### config.mk
export PLATFORM = asap7
export DESIGN_NAME = sync_fifo
export DESIGN_NICKNAME = d
export VERILOG_FILES = /design/src/rtl/fifo_pkg.sv /design/src/rtl/sync_dpram.sv /design/src/rtl/sync_fifo.sv
export SDC_FILE = /design/constraint.sdc
export NUM_CORES = 1
export LEC_CHECK = 0
export ABC_AREA = 1
export BUFFER_PORTS_ARGS = -buffer_cell BUFx2_ASAP7_75t_R
export CAP_MARGIN = 20
export CORE_AREA = 3 3 13.5 13.7
export CORNER = WC
export CTS_BUF_LIST = BUFx16f_ASAP7_75t_R
export DETAILED_ROUTE_END_ITERATION = 8
export DIE_AREA = 0 0 16.5 16.7
export PLACE_DENSITY = 0.77
export SYNTH_ARGS = -nofsm -noshare
export SYNTH_HDL_FRONTEND = slang
export SYNTH_SLANG_ARGS = --single-unit
### constraint.sdc
# times in ps, capacitances in fF
create_clock -name clk -period 620 [get_ports clk]
set_input_delay 62 -clock clk [delete_from_list [all_inputs] [get_ports clk]]
set_output_delay 62 -clock clk [all_outputs]
set_load 5 [all_outputs]
### src/rtl/fifo_pkg.sv
// Shared definitions for the FIFO family (sync and async variants):
// address, pointer and occupancy width derivation.
package fifo_pkg;

    localparam int FIFO_MIN_ADDR_WIDTH = 1;

    typedef enum logic {
        RD_MODE_STD  = 1'b0,
        RD_MODE_FWFT = 1'b1
    } rd_mode_e;

    function automatic int addr_width_f(input int depth);
        return ($clog2(depth) > FIFO_MIN_ADDR_WIDTH) ? $clog2(depth) : FIFO_MIN_ADDR_WIDTH;
    endfunction

    // Pointers carry one extra wrap bit to tell full from empty.
    function automatic int ptr_width_f(input int depth);
        return addr_width_f(depth) + 1;
    endfunction

    // Occupancy must represent 0..depth inclusive.
    function automatic int level_width_f(input int depth);
        return addr_width_f(depth) + 1;
    endfunction

endpackage

### src/rtl/sync_dpram.sv
// Simple dual-port RAM, one write and one read port on a single clock.
// REG_RD=1 gives a registered read (output reset to 0); REG_RD=0 a combinational read.
module sync_dpram
    import fifo_pkg::*;
#(
    parameter int DATA_WIDTH = 4,
    parameter int ADDR_WIDTH = 4,
    parameter bit REG_RD     = 1'b1
) (
    input  logic                  clk,
    input  logic                  rst_n,
    input  logic                  wr_en,
    input  logic [ADDR_WIDTH-1:0] wr_addr,
    input  logic [DATA_WIDTH-1:0] wr_data,
    input  logic                  rd_en,
    input  logic [ADDR_WIDTH-1:0] rd_addr,
    output logic [DATA_WIDTH-1:0] rd_data
);

    localparam int DEPTH = 1 << ADDR_WIDTH;

    logic [DATA_WIDTH-1:0] mem [DEPTH];

    // NOTE: the storage array has no reset; only pointers and flags define
    // validity, and a reset on the array would prevent RAM inference.
    always_ff @(posedge clk) begin
        if (wr_en) begin
            mem[wr_addr] <= wr_data;
        end
    end

    generate
        if (REG_RD) begin : g_reg_rd
            logic [DATA_WIDTH-1:0] rd_data_q;

            always_ff @(posedge clk) begin
                if (!rst_n) begin
                    rd_data_q <= '0;
                end else if (rd_en) begin
                    rd_data_q <= mem[rd_addr];
                end
            end

            assign rd_data = rd_data_q;
        end else begin : g_comb_rd
            logic unused_ok;
            assign unused_ok = &{1'b0, rst_n, rd_en};
            assign rd_data   = mem[rd_addr];
        end
    endgenerate

endmodule

### src/rtl/sync_fifo.sv
// Single-clock FIFO with registered level, almost-full/almost-empty flags and
// optional FWFT read. Define SYNC_FIFO_ERR_EN to build sticky overflow/underflow flags.
module sync_fifo
    import fifo_pkg::*;
#(
    parameter int DATA_WIDTH  = 4,
    parameter int FIFO_DEPTH  = 16,
    parameter int FIFO_AFULL  = FIFO_DEPTH - 1,
    parameter int FIFO_AEMPTY = 1,
    parameter int FWFT        = 0,
    localparam int ADDR_WIDTH = addr_width_f(FIFO_DEPTH)
) (
    input  logic                  clk,
    input  logic                  rst_n,
    input  logic                  wr_en,
    input  logic [DATA_WIDTH-1:0] wr_data,
    input  logic                  rd_en,
    output logic [DATA_WIDTH-1:0] rd_data,
    output logic                  rd_valid,
    output logic                  full,
    output logic                  empty,
    output logic                  afull,
    output logic                  aempty,
    output logic [ADDR_WIDTH:0]   level,
    output logic                  overflow,
    output logic                  underflow
);

    localparam int       PW      = ptr_width_f(FIFO_DEPTH);
    localparam int       LW      = level_width_f(FIFO_DEPTH);
    localparam rd_mode_e RD_MODE = (FWFT != 0) ? RD_MODE_FWFT : RD_MODE_STD;

    logic [PW-1:0] wr_ptr, rd_ptr;
    logic [LW-1:0] level_q, level_nxt;
    logic          full_q, empty_q, afull_q, aempty_q;
    logic          wr_vld, rd_vld;

    // Requests against a full/empty FIFO are dropped, so full+wr+rd pops only
    // and empty+wr+rd pushes only.
    assign wr_vld = wr_en & ~full_q;
    assign rd_vld = rd_en & ~empty_q;

    // NOTE: every variable assigned in always_comb gets its default first so
    // no path leaves it unassigned and no latch is inferred.
    always_comb begin
        level_nxt = level_q;
        level_nxt = level_nxt + LW'(wr_vld) - LW'(rd_vld);
    end

    // NOTE: sequential state uses non-blocking assignments so every register
    // samples pre-edge values regardless of statement order.
    always_ff @(posedge clk) begin
        if (!rst_n) begin
            wr_ptr   <= '0;
            rd_ptr   <= '0;
            level_q  <= '0;
            full_q   <= 1'b0;
            empty_q  <= 1'b1;
            afull_q  <= 1'b0;
            aempty_q <= 1'b1;
        end else begin
            if (wr_vld) begin
                wr_ptr <= wr_ptr + PW'(1);
            end
            if (rd_vld) begin
                rd_ptr <= rd_ptr + PW'(1);
            end
            level_q  <= level_nxt;
            full_q   <= (level_nxt == LW'(FIFO_DEPTH));
            empty_q  <= (level_nxt == '0);
            afull_q  <= (level_nxt >= LW'(FIFO_AFULL));
            aempty_q <= (level_nxt <= LW'(FIFO_AEMPTY));
        end
    end

    sync_dpram #(
        .DATA_WIDTH (DATA_WIDTH),
        .ADDR_WIDTH (ADDR_WIDTH),
        .REG_RD     (RD_MODE == RD_MODE_STD)
    ) u_ram (
        .clk     (clk),
        .rst_n   (rst_n),
        .wr_en   (wr_vld),
        .wr_addr (wr_ptr[ADDR_WIDTH-1:0]),
        .wr_data (wr_data),
        .rd_en   (rd_vld),
        .rd_addr (rd_ptr[ADDR_WIDTH-1:0]),
        .rd_data (rd_data)
    );

    generate
        if (RD_MODE == RD_MODE_STD) begin : g_std_valid
            logic rd_valid_q;

            always_ff @(posedge clk) begin
                if (!rst_n) begin
                    rd_valid_q <= 1'b0;
                end else begin
                    rd_valid_q <= rd_vld;
                end
            end

            assign rd_valid = rd_valid_q;
        end else begin : g_fwft_valid
            // The head word is on rd_data whenever anything is stored.
            assign rd_valid = ~empty_q;
        end
    endgenerate

`ifdef SYNC_FIFO_ERR_EN
    logic overflow_q, underflow_q;

    always_ff @(posedge clk) begin
        if (!rst_n) begin
            overflow_q  <= 1'b0;
            underflow_q <= 1'b0;
        end else begin
            if (wr_en && full_q) begin
                overflow_q <= 1'b1;
            end
            if (rd_en && empty_q) begin
                underflow_q <= 1'b1;
            end
        end
    end

    assign overflow  = overflow_q;
    assign underflow = underflow_q;
`else
    assign overflow  = 1'b0;
    assign underflow = 1'b0;
`endif

    assign level  = level_q;
    assign full   = full_q;
    assign empty  = empty_q;
    assign afull  = afull_q;
    assign aempty = aempty_q;

endmodule
Word-level counts from Yosys, hierarchy flattened --
Memories as Yosys holds them, arrays and structs flattened. A register that Yosys moved wholly into a read port is not among the register bits. Cells that the tools add are included.
Cells by class: $mul 0, reduce and logical (&&, ||, !) cells 2, add/sub/neg operators 4, equal/unequal tests 1, mux-type cells 2, div/mod/pow operators 0, bitwise logic cells 4, shift-type cells 0, magnitude comparators 2
Operator list (number):
- 5-bit by 1-bit adder with 5-bit output, second input constant | 2
- 5-bit by 1-bit adder with 5-bit output | 1
- 5-bit == test, second input constant | 1
- 5-bit by 4-bit greater-or-equal comparator with 1-bit output, second input constant | 1
- 5-bit by 1-bit <= comparator with 1-bit output, second input constant | 1
- 5-bit logical NOT | 1
- 5-bit by 1-bit subtractor with 5-bit output | 1
- 1-bit AND | 2
- 1-bit 2-to-1 mux | 2
- 1-bit NOT | 2
- 1-bit logical NOT | 1
Word-level totals: memories kept 1, bits in latches 0, bits in writable memories 64, ROM bits 0, flip-flop bits (word level) 20, word-level logic and storage cells 24, output and inout bits 16
Memories:
- u_ram.mem | depth 16, width 4, read ports 1, clocked after memory_dff 1, wr ports 1, line sync_dpram.sv:22 | logic [DATA_WIDTH-1:0] mem [DEPTH];

Longest topological paths before layout --
Gate-level depths: netlist (run 1).
depth after elaboration 5, gate-level depth with buffers 12, mapped depth without buffers 12

By module --
Synthesis (run 1) repeated with hierarchy kept, for this count alone.
Second synthesis, totals: cell total of the unflattened synthesis 528, area total of the unflattened synthesis 66.179 µm²
Modules (own cells, without submodules):
- sync_dpram | cells an instance 409, area an instance 52.167 µm², times used 1
- sync_fifo | cells an instance 119, area an instance 14.011 µm², times used 1

Worst setup path before layout (run 1) --
No wires, ideal clock.
kind register to register, from reg empty_q (netlist: empty), to reg full_q (netlist: full), stages on the path, launching flop included 12, slack 108.3 ps, required time 590.5 ps, library setup time 29.5 ps, data arrival time 482.2 ps, cell sequence DFFHQNx1 > NAND2x2 > XOR2x2 > NAND2x1 > FAx1 > INVx1 > AND4x1 > NOR2x1 > XOR2x2 > NAND2x1 > INVx1 > AND3x1
On the way: cells in the longest elaborated chain, start to end 4
Ends and longest elaborated chain:
- start, declared | line sync_fifo.sv:35 | logic full_q, empty_q, afull_q, aempty_q;
- start signal, assigned | line sync_fifo.sv:70 | empty_q <= (level_nxt == '0);
- 1-bit NOT | line sync_fifo.sv:41 | assign rd_vld = rd_en & ~empty_q;
- 1-bit AND | line sync_fifo.sv:41
- 5-bit by 1-bit subtractor with 5-bit output | line sync_fifo.sv:47 | level_nxt = level_nxt + LW'(wr_vld) - LW'(rd_vld);
- 5-bit == test | line sync_fifo.sv:69 | full_q <= (level_nxt == LW'(FIFO_DEPTH));
- end signal, assigned | line sync_fifo.sv:69
- end, declared | line sync_fifo.sv:35
No other way between the ends. A chain may end at the register's enable or synchronous reset.

Worst setup path after layout (run 1) --
Same ends and word-level chain as after synthesis.

==> results of run 1 <==
==> metal layers <==
metal	wire length [um]	track usage	vias to the layer above
M7	0	0	-
M2	436	0.112	1989
M4	109	0.0155	25
M1	-	-	1523
M5	25	0.0152	0
M6	0	0	0
M3	481	0.0866	189
==> report_power, final <==
part / total [mW] / switching, mW / leakage (nW) / internal (mW)
Sequential: 0.198 / 0.0204 / 268 / 0.177
Clock: 0.128 / 0.0488 / 66.5 / 0.0792
Combinational: 0.156 / 0.0823 / 442 / 0.0730
Total: 0.482 / 0.152 / 777 / 0.329
==> cell usage after synthesis <==
master	number
OA211x2	3
AO21x1	97
INVx1	29
AND2x2	7
INVx3	1
AOI21x1	20
OR3x1	11
AND3x1	26
OA21x2	21
INVx2	4
XOR2x2	8
NAND2x2	4
AO221x1	1
DFFHQNx1	86
NOR3x1	1
BUFx3	6
NAND2x1	13
OAI21x1	8
TIELOx1	1
INVx5	1
XNOR2x2	1
BUFx2	26
FAx1	1
NOR2x1	83
AND4x1	2
NAND3x1	1
==> final cells by class <==
cell class / count / area (um2)
clock inverters: 5 / 0.262
clock buffers: 9 / 2.89
well taps: 76 / 2.22
tie cells: 2 / 0.0875
inverters: 35 / 1.68
flip-flops and latches: 86 / 25.1
repair buffers: 25 / 1.82
multi-input cells: 308 / 29.4
fillers: 563 / 44.1
==> metrics by stage <==
step	std cells	instance area [um2]	utilization	setup WS, ps	total power, mW
after floorplan	463	58.7	-	108	0.335
after global placement	532	60.3	0.561	97.2	0.356
after detailed placement	532	60.3	0.561	82.6	0.358
after CTS	546	63.4	0.590	84.9	0.484
after global routing	546	63.4	0.590	65.2	0.497
final	546	63.4	0.590	89.1	0.482
==> cells by family (layout without fill, tap and decap cells) <==
logic type,Yosys count,after routing
AOI/OAI and AO/OA,150,150
and+or+nand+nor,148,148
DFF,86,86
buffers and inverters,67,74
xor gates and xnor gates,9,9
adders and majority gates,1,1
other,1,2
==> state kept, by name, summed over array words and instances (netlist names) <==
register / count
u_ram.mem: 64
level: 5
rd_ptr: 4
u_ram.rd_data: 4
wr_ptr: 4
aempty: 1
afull: 1
empty: 1
full: 1
rd_valid: 1
==> worst max path at each step <==
stage | from | slack (ps) | end
floorplan | empty | 108 | full
global placement | empty | 97 | full
global route | empty | 65 | full
finish | empty | 89 | full
detailed placement | empty | 83 | full
CTS | empty | 85 | full
==> impl_metrics.yaml, run 1 <==
setup_path:
  crit_chain: "NAND2x2, XOR2x2, NAND2x1, FAx1, INVx1, AND4x1, NOR2x1, XOR2x2, NAND2x1, INVx1, AND3x1"
  path_max_fanout: 10
  r2r_slack_ps: 89
  r2r-end: "full"
  cp.required_ps: 664
  crit_path_start_kind: "flop"
  cp_top_family: "simple AND/OR/NAND/NOR gates"
  cpPeakStageDelay_ps: 90
  r2r_start: "empty"
  crit_path_end_kind: "flop"
  reg2reg_depth: 11
  criticalPathCategory: "flop to flop"
  crit_buf_inv: 2
  crit_cells: 11
  critical_path_arrival_ps: 575
  critPathSlowestCell: "DFFHQNx1"
layout:
  area_growth_pct: 8.21
  layout-drive-gt1-share: 0.183
  layout_commonest_cell: "AO21x1"
  diodes: 0
  fin_nets: 476
  final_cell_mix: "97 x AO21x1, 86 x DFFHQNx1, 83 x NOR2x1"
yosys:
  yosys.area_share.simple: 0.228
  synth_compound_area_frac: 0.246
  synth_cell_types: 26
  ys_ff_latch: 86
  synth_area_um2: 58.6
  ys_seq_area_frac: 0.428
  avgSynthCellArea_um2: 0.127
  synth_fa_ha_area_frac: 0.00348
  synthXorXnorAreaFrac: 0.0246
  synth_top_area_frac: 0.428
  syn_inst: 462
  synth_warnings: 1
  synth_comb_area_leader: "compound AO/OA/AOI/OAI gates"
  synthTopCellsByArea: "DFFHQNx1 43%, AO21x1 14%, NOR2x1 12%, AOI21x1 4.0%, AND3x1 3.9%"
  synth_largest_area_cell: "DFFHQNx1"
floorplanning:
  core_um2: 107
  io_pins: 24
  dieWidth_um: 16.5
  initial_utilization: 0.545
  rows: 38
  die_h_um: 16.7
  die_area_um2: 276
clocking:
  clockRootBuffer: "BUFx16f"
  clk_latency_ps: 66
  clockBufferDepth: 2
  numCtsBuffers: 9
  hold_buffers: 0
  clock_sinks: 86
  post_cts_resize_count: 0
  cts.reportedPaths.clkPinSlew_ps: 16
  cts_tree: "built"
  cts_setup_buffers: 0
  cts-htree-levels: 3
detailed_routing:
  vias: 3726
  vias_per_cell: 6.82
  wire_per_inst_um: 1.93
  drtIter0Drc: 90
  drc: 0
  drt_wl_total_mm: 1.05
  drtPass1Iterations: 3
  ant_nets: 0
global_routing:
  grt_max_degree: 19
  grt_pass1_wl_mm: 1.69
  grt_usage: 0.0470
  grt_pass1_vias: 3460
  overflow: 0
power_and_ir_drop:
  p_per_area_nw_per_um2: 7600
  p_leak_nw: 777
  irDropWorstVdd_uv: 4540
timing:
  timing.setup.tns_ps: 0
  fmax_mhz: 1880
  rsz0062_at_grt: "no"
  whs_ps: 50.5
  post-route-period-util: 0.856
  finalClockSkew_ps: 4.90
  hold_viol_final: 0
  setup-violations-final: 0
  max_slew.worst_pin.slew_ps: 198
  timing.final.crit_period_ps: 531
  slew_headroom: 0.383
  finalMaxSlewViolations: 0
placement:
  portBuffers: 21
  gp_congestion: 0.578
  dp_hpwl_um: 757
run_status:
  outcome: "finished, final reports clean"
worst_hold_path:
  hold_path_class: "input port to flop"
  min_to: "aempty"
  min-delay-start: "rst_n"
  holdPathStages: 2
run:
  max_cap_viol_count: 0
Power figures use the tool's default switching activity.
==> run 2: changes to the inputs <==
--- a/config.mk
+++ b/config.mk
@@ -10,9 +10,9 @@
 export CAP_MARGIN = 20
 export CORE_AREA = 3 3 13.5 13.7
 export CORNER = WC
-export CTS_BUF_LIST = BUFx16f_ASAP7_75t_R
 export DETAILED_ROUTE_END_ITERATION = 8
 export DIE_AREA = 0 0 16.5 16.7
+export MAX_ROUTING_LAYER = M5
 export PLACE_DENSITY = 0.77
 export SYNTH_ARGS = -nofsm -noshare
 export SYNTH_HDL_FRONTEND = slang
==> impl_metrics.yaml, run 2 (synthesis gave the netlist of run 1 again) <==
run_status:
  outcome: "finished, final reports clean"
setup_path:
  r2r-end: "full"
  crit_path_start_kind: "flop"
  path_max_fanout: 10
  crit_path_end_kind: "flop"
  reg2reg_depth: 11
  critical_path_arrival_ps: 625
  cp.required_ps: 698
  r2r_start: "empty"
  criticalPathCategory: "flop to flop"
  r2r_slack_ps: 73
placement:
  portBuffers: 21
  dp.cells: 532
  placed_area_um2: 60.3
  gp_congestion: 0.643
  dp_hpwl_um: 761
  dp_worst_setup_slack_ps: 82.0
timing:
  post-route-period-util: 0.883
  timing.setup.tns_ps: 0
  fmax_mhz: 1830
  rsz0062_at_grt: "no"
  slew_headroom: 0.396
  setup-violations-final: 0
  setup_slack_ps: 72.5
  finalMaxSlewViolations: 0
  finalClockSkew_ps: 10.2
  max_slew.worst_pin.slew_ps: 193
  hold_viol_final: 0
  timing.final.crit_period_ps: 547
layout:
  fin_nets: 477
  layout_commonest_cell: "AO21x1"
  area_growth_pct: 4.92
  stdcell_area_um2: 61.5
  diodes: 0
  layout-drive-gt1-share: 0.191
  largest_reg_flops: 64
  stdcell_count: 547
  top_register: "u_ram.mem"
  final_cell_mix: "97 x AO21x1, 86 x DFFHQNx1, 83 x NOR2x1"
global_routing:
  grt_max_degree: 19
  grt_pass1_wl_mm: 1.68
  grt_usage: 0.0608
  overflow: 0
  grt_pass1_vias: 3500
worst_hold_path:
  min-delay-start: "rd_en"
  hold_path_class: "input port to flop"
  holdPathStages: 3
  min_to: "rd_valid"
run:
  max_cap_viol_count: 0
floorplanning:
  die_h_um: 16.7
  rows: 38
  io_pins: 24
  initial_utilization: 0.545
  die_area_um2: 276
  dieWidth_um: 16.5
  core_um2: 107
power_and_ir_drop:
  p_leak_nw: 728
  irDropWorstVdd_uv: 2970
  p_per_area_nw_per_um2: 6690
  total_power_uw: 411
clocking:
  cts-htree-levels: 3
  post_cts_resize_count: 0
  clock_sinks: 86
  cts.reportedPaths.clkPinSlew_ps: 59
  clk_latency_ps: 101
  numCtsBuffers: 9
  clockBufferDepth: 2
  clockRootBuffer: "BUFx2"
  cts_tree: "built"
detailed_routing:
  drtPass1Iterations: 2
  ant_nets: 0
  drtIter0Drc: 73
  wire_per_inst_um: 1.92
  vias_per_cell: 6.84
  drc: 0
  drt_wl_total_mm: 1.05
  vias: 3741
## run 2: cell type report
class                           instances  area, um2
Sequential cell                        86       25.1
Timing Repair Buffer                   26       1.90
Clock inverter                          1     0.0729
Fill cell                             589       46.0
Tap cell                               76       2.22
Multi-Input combinational cell        308       29.4
Clock buffer                           13       1.08
Inverter                               35       1.68
Tie cell                                2     0.0875
## run 2: worst max path at each step
stage,end,cells after the start,slack [ps],from
2_1_floorplan,full,11,108,empty
4_1_cts,full,11,69,empty
5_1_grt,full,11,50,empty
6_report,full,11,73,empty
3_5_place_dp,full,11,82,empty
3_3_place_gp,full,11,97,empty
## run 2: repair_timing
action                    in CTS  in global routing
setup buffers                  0                  0
hold endpoints to repair       0                  1
hold buffers                   0                  1
## run 2: per-stage QoR
stage	util	hold slack (ps)
2_1_floorplan	-	74.7
3_3_place_gp	0.561	97.3
3_5_place_dp	0.561	97.5
4_1_cts	0.571	4.31
5_1_grt	0.572	11.6
6_report	0.572	20.5
## run 2: routing by layer
layer  wire, um  GRT usage
M7            0          -
M6            0          -
M5           25     0.0148
M4          112     0.0177
M3          470     0.0857
M2          442      0.110
## run 2: where the power goes
part           leakage [nW]  switching (mW)  internal, mW
sequential              268          0.0204         0.175
combinational           443          0.0821        0.0731
clock                  16.6          0.0396        0.0209
total                   728           0.142         0.269
## run 2: worst max-delay path: stages, from the launching register on
cell and delay [ps]:
DFFHQNx1 104, NAND2x2 61, XOR2x2 63, NAND2x1 26
FAx1 36, INVx1 29, AND4x1 49, NOR2x1 21
XOR2x2 55, NAND2x1 15, INVx1 23, AND3x1 39
==> run 3: changes to the inputs <==
--- a/config.mk
+++ b/config.mk
@@ -14,6 +14,7 @@
 export DIE_AREA = 0 0 16.5 16.7
 export MAX_ROUTING_LAYER = M5
 export PLACE_DENSITY = 0.77
+export RECOVER_POWER = 25
 export SYNTH_ARGS = -nofsm -noshare
 export SYNTH_HDL_FRONTEND = slang
 export SYNTH_SLANG_ARGS = --single-unit
==> impl_metrics.yaml, run 3 (synthesis gave the netlist of run 1 again) <==
layout:
  top_register: "u_ram.mem"
  layout-drive-gt1-share: 0.187
  area_growth_pct: 4.80
  stdcell_count: 547
  layout_commonest_cell: "AO21x1"
  diodes: 0
  fin_nets: 477
  final_core_util: 0.571
  final_cell_mix: "97 x AO21x1, 86 x DFFHQNx1, 83 x NOR2x1"
  largest_reg_flops: 64
  stdcell_area_um2: 61.4
detailed_routing:
  drt_wl_total_mm: 1.05
  drtIter0Drc: 73
  vias: 3741
  drt-m2-wl_um: 442
  routed-wl-m3_um: 470
  vias_per_cell: 6.84
  ant_nets: 0
  drtPass1Iterations: 2
  wire_per_inst_um: 1.92
  dr.max_layer_used: "M5"
  drc: 0
  m4WireLength_um: 112
clocking:
  numCtsBuffers: 9
  clockRootBuffer: "BUFx2"
  clockBufferDepth: 2
  cts_tree: "built"
  clk_latency_ps: 101
  clock_sinks: 86
  post_cts_resize_count: 0
  cts-htree-levels: 3
  cts.reportedPaths.clkPinSlew_ps: 59
  cts_setup_buffers: 0
timing:
  fmax_mhz: 1810
  timing.setup.tns_ps: 0
  max_slew.worst_pin.slew_ps: 193
  setup-violations-final: 0
  hold_viol_final: 0
  timing.final.crit_period_ps: 554
  post-route-period-util: 0.893
  finalMaxSlewViolations: 0
  rsz0062_at_grt: "no"
  whs_ps: 13.2
  slew_headroom: 0.396
  finalClockSkew_ps: 10.2
run:
  max_cap_viol_count: 0
placement:
  gp_congestion: 0.643
  portBuffers: 21
  dp_hpwl_um: 761
  dp.cells: 532
  placed_area_um2: 60.3
run_status:
  outcome: "finished, final reports clean"
global_routing:
  grt_pass1_wl_mm: 1.68
  overflow: 0
  grt_usage: 0.0608
  grt_pass1_vias: 3500
  grt_max_degree: 19
power_and_ir_drop:
  internal_power_uw: 268
  p_leak_nw: 725
  power.switching_uw: 142
  p_comb_frac: 0.377
  switching_share: 0.345
  p_per_area_nw_per_um2: 6690
  seq_power_share: 0.475
  irDropWorstVdd_uv: 2970
  pwr-share-clk: 0.147
floorplanning:
  io_pins: 24
  rows: 38
  dieWidth_um: 16.5
  core_um2: 107
  die_area_um2: 276
  die_h_um: 16.7
  initial_utilization: 0.545
setup_path:
  critical_path_arrival_ps: 632
  crit_path_start_kind: "flop"
  path_max_fanout: 10
  r2r_start: "empty"
  critPathSlowestCell: "DFFHQNx1"
  reg2reg_depth: 11
  cp.required_ps: 698
  crit_chain: "NAND2x2, INVx1, NAND2x2, INVx3, FAx1, AND4x1, NOR2x1, XOR2x2, NAND2x1, INVx1, AND3x1"
  cpPeakStageDelay_ps: 104
  r2r_slack_ps: 66
  criticalPathCategory: "flop to flop"
  crit_path_end_kind: "flop"
  r2r-end: "full"
worst_hold_path:
  min_to: "rd_valid"
  holdPathStages: 3
  hold_path_class: "input port to flop"
  min-delay-start: "rd_en"
-- run 3: critical path: cells and delay by family (launching register included) --
kind	cells	cell delay, ps
xor+xnor	1	55
buf+inv	3	101
fa+ha+maj	1	42
flops	1	104
simple gates	6	225
-- run 3: metal layers --
metal / vias up / GRT usage
M7: - / -
M4: 26 / 0.0177
M5: 0 / 0.0148
M3: 196 / 0.0857
M2: 1994 / 0.110
M1: 1525 / -
M6: 0 / -
-- run 3: what timing repair did --
action | in CTS | in global routing
hold buffers | 0 | 1
endpoints found under the setup margin | 0 | 0
hold endpoints to repair | 0 | 1
-- run 3: through the flow --
step	worst slack [ps]	total power [mW]
after floorplan	108	0.335
after global placement	97.1	0.356
after detailed placement	82.0	0.358
after CTS	69.0	0.414
after global routing	40.2	0.426
final	66.2	0.411
-- run 3: worst max-delay path by stage --
stage	start	end	slack, ps	depth (start not counted)
finish	empty	full	66	11
detailed placement	empty	full	82	11
global route	empty	full	40	11
global placement	empty	full	97	11
CTS	empty	full	69	11
floorplan	empty	full	108	11
-- run 3: layout make-up --
class / count / area [um2]
Clock buffer: 13 / 1.08
Clock inverter: 1 / 0.0729
Fill cell: 591 / 46.1
Inverter: 35 / 1.60
Multi-Input combinational cell: 308 / 29.4
Sequential cell: 86 / 25.1
Tap cell: 76 / 2.22
Tie cell: 2 / 0.0875
Timing Repair Buffer: 26 / 1.90
-- run 3: power groups by stage --
stage	clock, mW	sequential, mW	combinational (mW)
floorplan	0	0.198	0.138
global placement	0	0.201	0.155
detailed placement	0	0.201	0.157
CTS	0.0614	0.195	0.157
global route	0.0653	0.197	0.164
finish	0.0605	0.195	0.155
